### config.mk
export PLATFORM = ihp-sg13g2
export DESIGN_NAME = mem_slot_arbiter_flat
export DESIGN_NICKNAME = d
export VERILOG_FILES = /design/src/rtl/mem_slot_arbiter_pkg.sv /design/src/rtl/mem_slot_arbiter_if.sv /design/src/rtl/mem_slot_arbiter_slot_phase_counter.sv /design/src/rtl/mem_slot_arbiter.sv /design/src/flat_wrapper.sv
export SDC_FILE = /design/constraint.sdc
export NUM_CORES = 1
export LEC_CHECK = 0
export BUFFER_PORTS_ARGS = -buffer_cell sg13g2_buf_4
export CELL_PAD_IN_SITES_DETAIL_PLACEMENT = 0
export CELL_PAD_IN_SITES_GLOBAL_PLACEMENT = 1
export CORE_AREA = 20 20 83 86
export DETAILED_ROUTE_END_ITERATION = 7
export DIE_AREA = 0 0 103 106
export PLACE_DENSITY_LB_ADDON = 0.05
export SLEW_MARGIN = 20
export SYNTH_ARGS = -nofsm -noshare
export SYNTH_HDL_FRONTEND = slang
export SYNTH_SLANG_ARGS = --single-unit
### constraint.sdc
create_clock -name MCK -period 0.86 [get_ports MCK]
set_input_delay 0.086 -clock MCK [delete_from_list [all_inputs] [get_ports MCK]]
set_output_delay 0.086 -clock MCK [all_outputs]
set_load 0.005 [all_outputs]
### src/rtl/mem_slot_arbiter_pkg.sv
`default_nettype none
// ============================================================================
//  Module   : mem_slot_arbiter_pkg
//  Purpose  : Shared grant indices, slot phase codes and round-robin pointer
//             type for the memory slot arbiter.
//  Revision : 1.0 - initial release
// ============================================================================
package mem_slot_arbiter_pkg;

    localparam int G_VID = 0;
    localparam int G_DSP = 1;
    localparam int G_BLT = 2;
    localparam int G_CPU = 3;

    localparam logic [1:0] PH_A = 2'd0;
    localparam logic [1:0] PH_B = 2'd1;
    localparam logic [1:0] PH_C = 2'd2;

    typedef enum logic {
        RR_BLT_NEXT = 1'b0,
        RR_CPU_NEXT = 1'b1
    } rr_ptr_t;

    function automatic logic [3:0] grant_onehot(input int idx);
        logic [3:0] v;
        v      = 4'b0000;
        v[idx] = 1'b1;
        return v;
    endfunction

endpackage
`default_nettype wire

### src/rtl/mem_slot_arbiter_if.sv
`default_nettype none
// ============================================================================
//  Module   : mem_slot_arbiter_if
//  Purpose  : Requester/arbiter bundle: level requests in, one-tick acks,
//             one-hot slot grant and phase status out.
//  Revision : 1.0 - initial release
// ============================================================================
interface mem_slot_arbiter_if;
    logic       VIDREQ;
    logic       DSPREQ;
    logic       BLTREQ;
    logic       BLTLOCK;
    logic       CPUREQ;
    logic       VIDACK;
    logic       DSPACK;
    logic       BLTACK;
    logic       CPUACK;
    logic [3:0] GNT;
    logic [1:0] PHASE;
    logic       CYCSTART;
    logic       BUSY;

    modport slave (
        input  VIDREQ, DSPREQ, BLTREQ, BLTLOCK, CPUREQ,
        output VIDACK, DSPACK, BLTACK, CPUACK, GNT, PHASE, CYCSTART, BUSY
    );

    modport master (
        output VIDREQ, DSPREQ, BLTREQ, BLTLOCK, CPUREQ,
        input  VIDACK, DSPACK, BLTACK, CPUACK, GNT, PHASE, CYCSTART, BUSY
    );
endinterface
`default_nettype wire

### src/rtl/mem_slot_arbiter_slot_phase_counter.sv
`default_nettype none
// ============================================================================
//  Module   : slot_phase_counter
//  Purpose  : Mod-3 slot phase counter with slot-start and arbitrate strobes.
//  Revision : 1.0 - initial release
// ============================================================================
module slot_phase_counter
    import mem_slot_arbiter_pkg::*;
(
    input  wire logic       clk,
    input  wire logic       rst,
    output logic [1:0]      o_phase,
    output logic            o_cycstart,
    output logic            o_arb
);
    logic [1:0] phase_q;
    logic [1:0] phase_d;

    always_comb begin
        phase_d = phase_q + 2'd1;
        if (phase_q == PH_C) begin
            phase_d = PH_A;
        end
    end

    always_ff @(posedge clk or posedge rst) begin
        if (rst) begin
            phase_q <= PH_A;
        end else begin
            phase_q <= phase_d;
        end
    end

    assign o_phase    = phase_q;
    assign o_cycstart = (phase_q == PH_A);
    assign o_arb      = (phase_q == PH_C);
endmodule
`default_nettype wire

### src/rtl/mem_slot_arbiter.sv
`default_nettype none
// ============================================================================
//  Module   : mem_slot_arbiter
//  Purpose  : Per-slot owner selection for VID/DSP/BLT/CPU with a BLT/CPU
//             round robin, bounded blitter burst lock and one-tick acks.
//  Revision : 1.0 - initial release
// ============================================================================
module mem_slot_arbiter
    import mem_slot_arbiter_pkg::*;
#(
    parameter int MAXBURST = 4,
    parameter int BCW      = 4
) (
    input  wire logic          MCK,
    input  wire logic          RESET,
    mem_slot_arbiter_if.slave  bus
);
    localparam logic [BCW-1:0] C_BURST_LIM = BCW'(MAXBURST - 1);

    logic [1:0]     w_phase;
    logic           w_cycstart;
    logic           w_arb;
    logic [3:0]     w_req;
    logic [3:0]     w_win;
    logic           w_retain;
    rr_ptr_t        w_rr_win;

    logic [3:0]     gnt_q,   gnt_d;
    logic [3:0]     ack_q,   ack_d;
    rr_ptr_t        rr_q,    rr_d;
    logic [BCW-1:0] burst_q, burst_d;

    slot_phase_counter u_phase (
        .clk        (MCK),
        .rst        (RESET),
        .o_phase    (w_phase),
        .o_cycstart (w_cycstart),
        .o_arb      (w_arb)
    );

    assign w_req = {bus.CPUREQ, bus.BLTREQ, bus.DSPREQ, bus.VIDREQ};

    // Winner proposal; only committed on the PHASE==2 edge.
    always_comb begin
        w_win    = 4'b0000;
        w_rr_win = rr_q;
        w_retain = gnt_q[G_BLT] & bus.BLTLOCK & w_req[G_BLT] & (burst_q < C_BURST_LIM);
        if (w_req[G_VID]) begin
            w_win = grant_onehot(G_VID);
        end else if (w_retain) begin
            w_win = grant_onehot(G_BLT);
        end else if (w_req[G_DSP]) begin
            w_win = grant_onehot(G_DSP);
        end else if (w_req[G_BLT] && (!w_req[G_CPU] || rr_q == RR_BLT_NEXT)) begin
            w_win    = grant_onehot(G_BLT);
            w_rr_win = RR_CPU_NEXT;
        end else if (w_req[G_CPU]) begin
            w_win    = grant_onehot(G_CPU);
            w_rr_win = RR_BLT_NEXT;
        end
    end

    always_comb begin
        gnt_d   = gnt_q;
        rr_d    = rr_q;
        burst_d = burst_q;
        ack_d   = gnt_q & w_req & {4{w_arb}};
        if (w_arb) begin
            gnt_d = w_win;
            rr_d  = w_rr_win;
            // Counts slots BLT holds beyond its first; saturation ends a lock.
            if (w_win[G_BLT] && gnt_q[G_BLT]) begin
                if (burst_q < C_BURST_LIM) begin
                    burst_d = burst_q + BCW'(1);
                end
            end else begin
                burst_d = '0;
            end
        end
    end

    always_ff @(posedge MCK or posedge RESET) begin
        if (RESET) begin
            gnt_q   <= 4'b0000;
            ack_q   <= 4'b0000;
            rr_q    <= RR_CPU_NEXT;
            burst_q <= '0;
        end else begin
            gnt_q   <= gnt_d;
            ack_q   <= ack_d;
            rr_q    <= rr_d;
            burst_q <= burst_d;
        end
    end

    assign bus.GNT      = gnt_q;
    assign bus.VIDACK   = ack_q[G_VID];
    assign bus.DSPACK   = ack_q[G_DSP];
    assign bus.BLTACK   = ack_q[G_BLT];
    assign bus.CPUACK   = ack_q[G_CPU];
    assign bus.PHASE    = w_phase;
    assign bus.CYCSTART = w_cycstart;
    assign bus.BUSY     = |gnt_q;
endmodule
`default_nettype wire

### src/flat_wrapper.sv
// flat-port wrapper written by rule: the top's interface ports become plain ports
module mem_slot_arbiter_flat import mem_slot_arbiter_pkg::*;
#(
    parameter int MAXBURST = 4,
    parameter int BCW      = 4
)
  (MCK, RESET, bus_VIDREQ, bus_DSPREQ, bus_BLTREQ, bus_BLTLOCK, bus_CPUREQ, bus_VIDACK, bus_DSPACK, bus_BLTACK, bus_CPUACK, bus_GNT, bus_PHASE, bus_CYCSTART, bus_BUSY);
  mem_slot_arbiter_if bus_i ();
  input  wire logic MCK;
  input  wire logic RESET;
  input wire logic [$bits(bus_i.VIDREQ)-1:0] bus_VIDREQ;
  input wire logic [$bits(bus_i.DSPREQ)-1:0] bus_DSPREQ;
  input wire logic [$bits(bus_i.BLTREQ)-1:0] bus_BLTREQ;
  input wire logic [$bits(bus_i.BLTLOCK)-1:0] bus_BLTLOCK;
  input wire logic [$bits(bus_i.CPUREQ)-1:0] bus_CPUREQ;
  output wire logic [$bits(bus_i.VIDACK)-1:0] bus_VIDACK;
  output wire logic [$bits(bus_i.DSPACK)-1:0] bus_DSPACK;
  output wire logic [$bits(bus_i.BLTACK)-1:0] bus_BLTACK;
  output wire logic [$bits(bus_i.CPUACK)-1:0] bus_CPUACK;
  output wire logic [$bits(bus_i.GNT)-1:0] bus_GNT;
  output wire logic [$bits(bus_i.PHASE)-1:0] bus_PHASE;
  output wire logic [$bits(bus_i.CYCSTART)-1:0] bus_CYCSTART;
  output wire logic [$bits(bus_i.BUSY)-1:0] bus_BUSY;
  assign bus_i.VIDREQ = bus_VIDREQ;
  assign bus_i.DSPREQ = bus_DSPREQ;
  assign bus_i.BLTREQ = bus_BLTREQ;
  assign bus_i.BLTLOCK = bus_BLTLOCK;
  assign bus_i.CPUREQ = bus_CPUREQ;
  assign bus_VIDACK = bus_i.VIDACK;
  assign bus_DSPACK = bus_i.DSPACK;
  assign bus_BLTACK = bus_i.BLTACK;
  assign bus_CPUACK = bus_i.CPUACK;
  assign bus_GNT = bus_i.GNT;
  assign bus_PHASE = bus_i.PHASE;
  assign bus_CYCSTART = bus_i.CYCSTART;
  assign bus_BUSY = bus_i.BUSY;
  mem_slot_arbiter #(.MAXBURST(MAXBURST), .BCW(BCW)) u_core (.MCK(MCK), .RESET(RESET), .bus(bus_i));
endmodule
==> results of run 1 <==
[power by group]
part	internal, mW	switching, mW	total (mW)
clock network	0.118	0.159	0.278
logic	0.0534	0.0431	0.0965
registers	0.964	0.0109	0.975
total	1.14	0.213	1.35
[critical path, cell delays in order, from the launching register on]
cell      delay, ns
dfrbpq_1       0.19
buf_2          0.09
or4_1          0.19
buf_4          0.08
[stage by stage]
step / util / setup slack [ns] / total power [mW]
5_1_grt: 0.4394 / -0.01341 / 1.394
3_3_place_gp: 0.4135 / 0.01131 / 1.079
4_1_cts: 0.4269 / 0.005282 / 1.354
3_5_place_dp: 0.4135 / 0.02178 / 1.079
6_report: 0.4394 / 0.03994 / 1.349
2_1_floorplan: - / 0.04615 / 1.021
[area by class of cell]
cell class                 count  area (µm²)
sequential                    15       740.3
fill                         241        2116
clock inverter                 1       5.443
inverter                       2       10.89
clock buffer                   5       45.36
multi-input combinational     45       493.5
timing repair buffer          31       362.9
[cell usage after synthesis]
master,count,area (µm²)
a21o_1,1,12.70
a21oi_1,3,27.22
a22oi_1,1,10.85
and2_1,4,36.29
and3_1,6,76.20
dfrbpq_1,15,734.8
inv_1,2,10.89
mux2_1,1,18.14
mux2_2,1,19.96
nand2_1,4,29.03
nand2b_1,1,9.072
nand2b_2,1,14.52
nand3_1,2,18.14
nand3b_1,2,25.40
nand4_1,2,21.77
nor2_1,2,14.52
nor2_2,1,10.89
nor2b_1,3,27.22
nor2b_2,3,38.10
nor3_1,1,9.072
o21ai_1,5,45.36
or4_1,1,14.52
[per-layer routing]
metal,vias to the layer above,routed length (µm)
Metal5,-,0
Metal3,3,1165
Metal1,302,-
Metal2,243,1295
Metal4,0,8
[state kept, by name, summed over array words and instances (netlist names)]
register                count
u_core.ack_q                4
u_core.burst_q              4
u_core.bus.GNT              4
u_core.rr_q                 1
u_core.u_phase.o_phase      2
[timing repair]
| action | in CTS | in global routing |
|---|---|---|
| setup buffers | 0 | 3 |
| gates resized for setup | 0 | 10 |
| hold buffers | 0 | 0 |
| endpoints found under the setup margin | 0 | 10 |
[cell families (layout without fill, tap and decap cells)]
group                  count (synthesis)  in the layout
muxes                                  2              2
DFF                                   15             15
and+or+nand+nor                       33             33
AOI/OAI and AO/OA                     10             10
buffers and inverters                  2             39
[how the worst max path moves through the flow]
stage / endpoint / slack [ns]
floorplan: u_core.burst_q[1] / 0.05
global placement: u_core.bus.GNT[3] / 0.01
detailed placement: u_core.bus.GNT[3] / 0.02
CTS: bus_BUSY / 0.005
global route: u_core.burst_q[1] / -0.01
finish: bus_BUSY / 0.04
==> results.md, run 1 <==
- Status: finished, final reports clean
- Syn Inst Count: 62
- Setup crit end kind: primary output
- Placed cells: 90
- Post-synthesis mux area share: 0.03111
- Min cycle time layout: a little over 0.8 ns
- Site row count: 16
- Slew @ Worst Pin: 0.1713 ns
- Gr usage total: 0.03468
- Fin cells: 99
- Metal2 GRT Util: 0.08276
- Final slew viol count: 0
- RSZ-0062 raised after global routing: yes
- Initial antenna violation count: 0
- Die width: 103 µm
- PwrDens: 813.5 nW/µm²
- HP Start: bus_CPUREQ
- Final instance area: 1658 µm²
- Die ar.: between 10,000 and 15,000 µm²
- Core Area: 3774 µm²
- Rel. slew slack: 0.9317
- Hold Path Cell Cnt: 2
- Seq/Total Area, Yosys: 0.6000
- GRT overflow: 0
- Leak: 138.7 nW
- Largest net degree at the start of global routing: 9
- Port bufs: 18
- Clk pin slew, worst setup/hold paths: 0.06 ns
- Hold violation count in the final report: 0
- Setup TNS: 0 ns
- Compound-Gate Fraction of Synth Area: 0.07849
- Clk_skew: 0.01368 ns
- Final period util: 0.9536
- Most common cell after layout, fill and taps aside: buf_4
- Area post-placement: 1560 µm²
- Largest family of logic cells by synthesized area: simple AND/OR/NAND/NOR gates
- Max-fanout violation count: 0
- XOR/XNOR share of the synthesized area: 0
- Clk sink count: 15
- Critical Path RT: 0.77 ns
- Ratio of cells with drive above 1 in the final layout: 0.4040
- Global routing usage on Metal4: 0
- Worst R2R Start: u_core.rr_q
- FF-to-FF setup slack: 0.05 ns
- RePlAce Congestion: between 0.4 and 0.5
- H-tree lvl count: 2
- Pre-antenna DRT Iters: 4
- Mapped Area: 1225 µm²
- WP data arrival: 0.73 ns
- Hold endpoint: u_core.ack_q[3]
- Vias in the first global route: 603
- Wirelength per Cell: 24.94 µm
- Post-DP HPWL: 1.906 mm
- Cts bufs inserted: 5
- YS warnings: 1
- # diodes: 0
- Worst-skew pair later-pin latency: 0.19 ns
- Tapcells: 0
- Area added between synthesis and finish: 35.41%
- CP Max Fanout: 4
- Simple-Gate Fraction of Synth Area: 0.2815
- I/O pins: 19
- Worst min path class: in2reg
- Grt peak-use layer: Metal2
- Distinct cell type count after synthesis: 22
- WL final: 2.469 mm
- Mean post-synth cell area: 19.75 µm²
- Max clock buf depth: 2
- First-pass GRT wire length: 3.787 mm
- Achievable Freq: 1219 MHz
- Peak supply drop: 4.995 mV
- Crit path kind: reg2out
- Post-Syn Nets: just under 70
- ANT nets after route: 0
- Height of the die: about 110 µm
- Worst R2R Path Depth: 5
- Initial Utilization: 0.3245
- Metal3 Use GR: 0.05925
- Final setup fails: 0
- Setup crit start: u_core.bus.GNT[2]
- Initial DRC Count: 30
- Critical Path Start Type: flop
- Final hold slack: slightly above 0.05 ns
- TritonCTS clock tree: done
- Number of vias per cell: 5.535
- Most frequent cells in the layout: 18 x buf_4, 12 x dfrbpq_1, 9 x buf_2, 9 x buf_1
- Synth Register Bits: 15
- Root buf cell: buf_2
- Via count: 548
- Max Cap Violations: 0
- Nets: 107
- # DRC: 0
- Critical R2R Capture: u_core.burst_q[1]
No activity file was read; power rests on OpenSTA's default activity.
==> run 2: changes to the inputs <==
HOLD_SLACK_MARGIN = 0.15   (was default)
==> results.md, run 2 (synthesized netlist as in run 1, its figures left out) <==
- FF+latch area: 742.1 µm²
- Slew @ Worst Pin: 0.1804 ns
- Root buf cell: buf_2
- Peak supply drop: 2.157 mV
- WL final: 2.627 mm
- Max Cap Violations: 0
- Rel. slew slack: 0.9280
- Worst R2R Path Depth: 5
- Ratio of cells with drive above 1 in the final layout: 0.3925
- Most common cell after layout, fill and taps aside: buf_4
- Nets: around 120
- I/O pins: 19
- Leak: 132.2 nW
- GRT overflow: 0
- # diodes: 0
- WP data arrival: 0.74 ns
- Vias in the first global route: 628
- Site row count: 16
- ANT nets after route: 0
- Gr usage total: 0.03651
- Final period util: 0.9587
- Status: finished, final reports clean
- Via count: 588
- RePlAce Congestion: 0.4975
- Crit path kind: reg2out
- Clk sink count: 15
- Clk_skew: 0.01509 ns
- Tapcells: 0
- Hold Path Cell Cnt: 4
- Wirelength per Cell: 24.55 µm
- FF-to-FF setup slack: 0.06 ns
- Final hold slack: 0.1664 ns
- Cts bufs inserted: 5
- First-pass GRT wire length: roughly 4 mm
- Pre-antenna DRT Iters: 4
- Hold violation count in the final report: 0
- H-tree lvl count: 2
- Achievable Freq: 1213 MHz
- Port bufs: 18
- Worst min path class: in2reg
- Max clock buf depth: 2
- Initial Utilization: 0.3245
- Worst-skew pair later-pin latency: around 0.19 ns
- Die width: 103 µm
- CP Max Fanout: 4
- Max-fanout violation count: 0
- Largest net degree at the start of global routing: 9
- Initial antenna violation count: 0
- Final slew viol count: 0
- Number of vias per cell: 5.495
- Overall power: 1.381 mW
- Clk pin slew, worst setup/hold paths: 0.06 ns
- RSZ-0062 raised after global routing: yes
- Area of the multi-input gates: between 400 and 500 µm²
- Most frequent cells in the layout: 18 x buf_4, 11 x dfrbpq_1, 10 x buf_2, 8 x dlygate4sd3_1, 8 x buf_1
- Core Area: 3774 µm²
- # DRC: 0
- Area added between synthesis and finish: 46.81%
- Fillers: 235
- Initial DRC Count: 39
- TritonCTS clock tree: done
- Min cycle time layout: 0.8245 ns
- PwrDens: approximately 770 nW/µm²
- Critical Path Start Type: flop
- Post-DP HPWL: around 1.9 mm
- Setup crit end kind: primary output
- Die ar.: 10,920 µm²
- Height of the die: 106 µm
- Critical Path RT: ~0.77 ns
- Final setup fails: 0
run 2: cell types whose count changed in the layout (fill, tap and decap cells not counted), sizes merged:
cell         previous run  this run
dlygate4sd3             0         8
run 2: final cells by class:
cell class / count / share of cell area
clock buffer: 5 / 0.02523
clock inverter: 1 / 0.003027
inverter: 2 / 0.006054
multi-input combinational: 45 / 0.2775
sequential: 15 / 0.4127
timing repair buffer: 39 / 0.2755
run 2: layer usage:
| metal | wire length (µm) | share of wire | GRT usage |
|---|---|---|---|
| Metal5 | 0 | 0 | 0 |
| Metal4 | 8 | 0.0030 | 0 |
| Metal3 | 1244 | 0.47 | 0.06188 |
| Metal2 | 1374 | 0.52 | 0.08782 |
run 2: worst max-delay path: stages, from the launching register on:
cell,delay [ns]
dfrbpq_1,0.19
buf_2,0.09
or4_1,0.19
buf_4,0.08
run 2: path summary, 6_finish.rpt:
kind	from	endpoint
hold reg to reg	u_core.burst_q[3]	u_core.burst_q[3]
setup reg to reg	u_core.u_phase.o_phase[0]	u_core.burst_q[1]
setup / recovery	u_core.bus.GNT[2]	bus_BUSY
hold / removal	bus_VIDREQ	u_core.rr_q
max in group asynchronous	RESET	u_core.ack_q[2]
min in group asynchronous	RESET	u_core.ack_q[0]
run 2: through the flow:
stage / utilization / instances / cell area (µm²) / setup WS [ns] / TNS (ns)
after floorplan: - / 62 / 1225 / 0.04615 / 0
after global placement: 0.4135 / 90 / 1560 / 0.01131 / 0
after detailed placement: 0.4135 / 90 / 1560 / 0.02178 / 0
after CTS: 0.4529 / 102 / 1709 / 0.005282 / 0
after global routing: 0.4764 / 107 / 1798 / -0.01229 / -0.02136
final: 0.4764 / 107 / 1798 / 0.03552 / 0
run 2: timing repair:
action | 4_1_cts | 5_1_grt
setup buffers | 0 | 3
setup endpoints to repair | 0 | 10
gates resized for setup | 0 | 12
hold buffers | 6 | 2
endpoints found under the hold margin | 10 | 2
run 2: report_power, final:
part           switching (mW)  internal [mW]  total (mW)
registers              0.0109          0.964       0.975
clock network           0.164          0.118       0.282
logic                  0.0464         0.0774       0.124
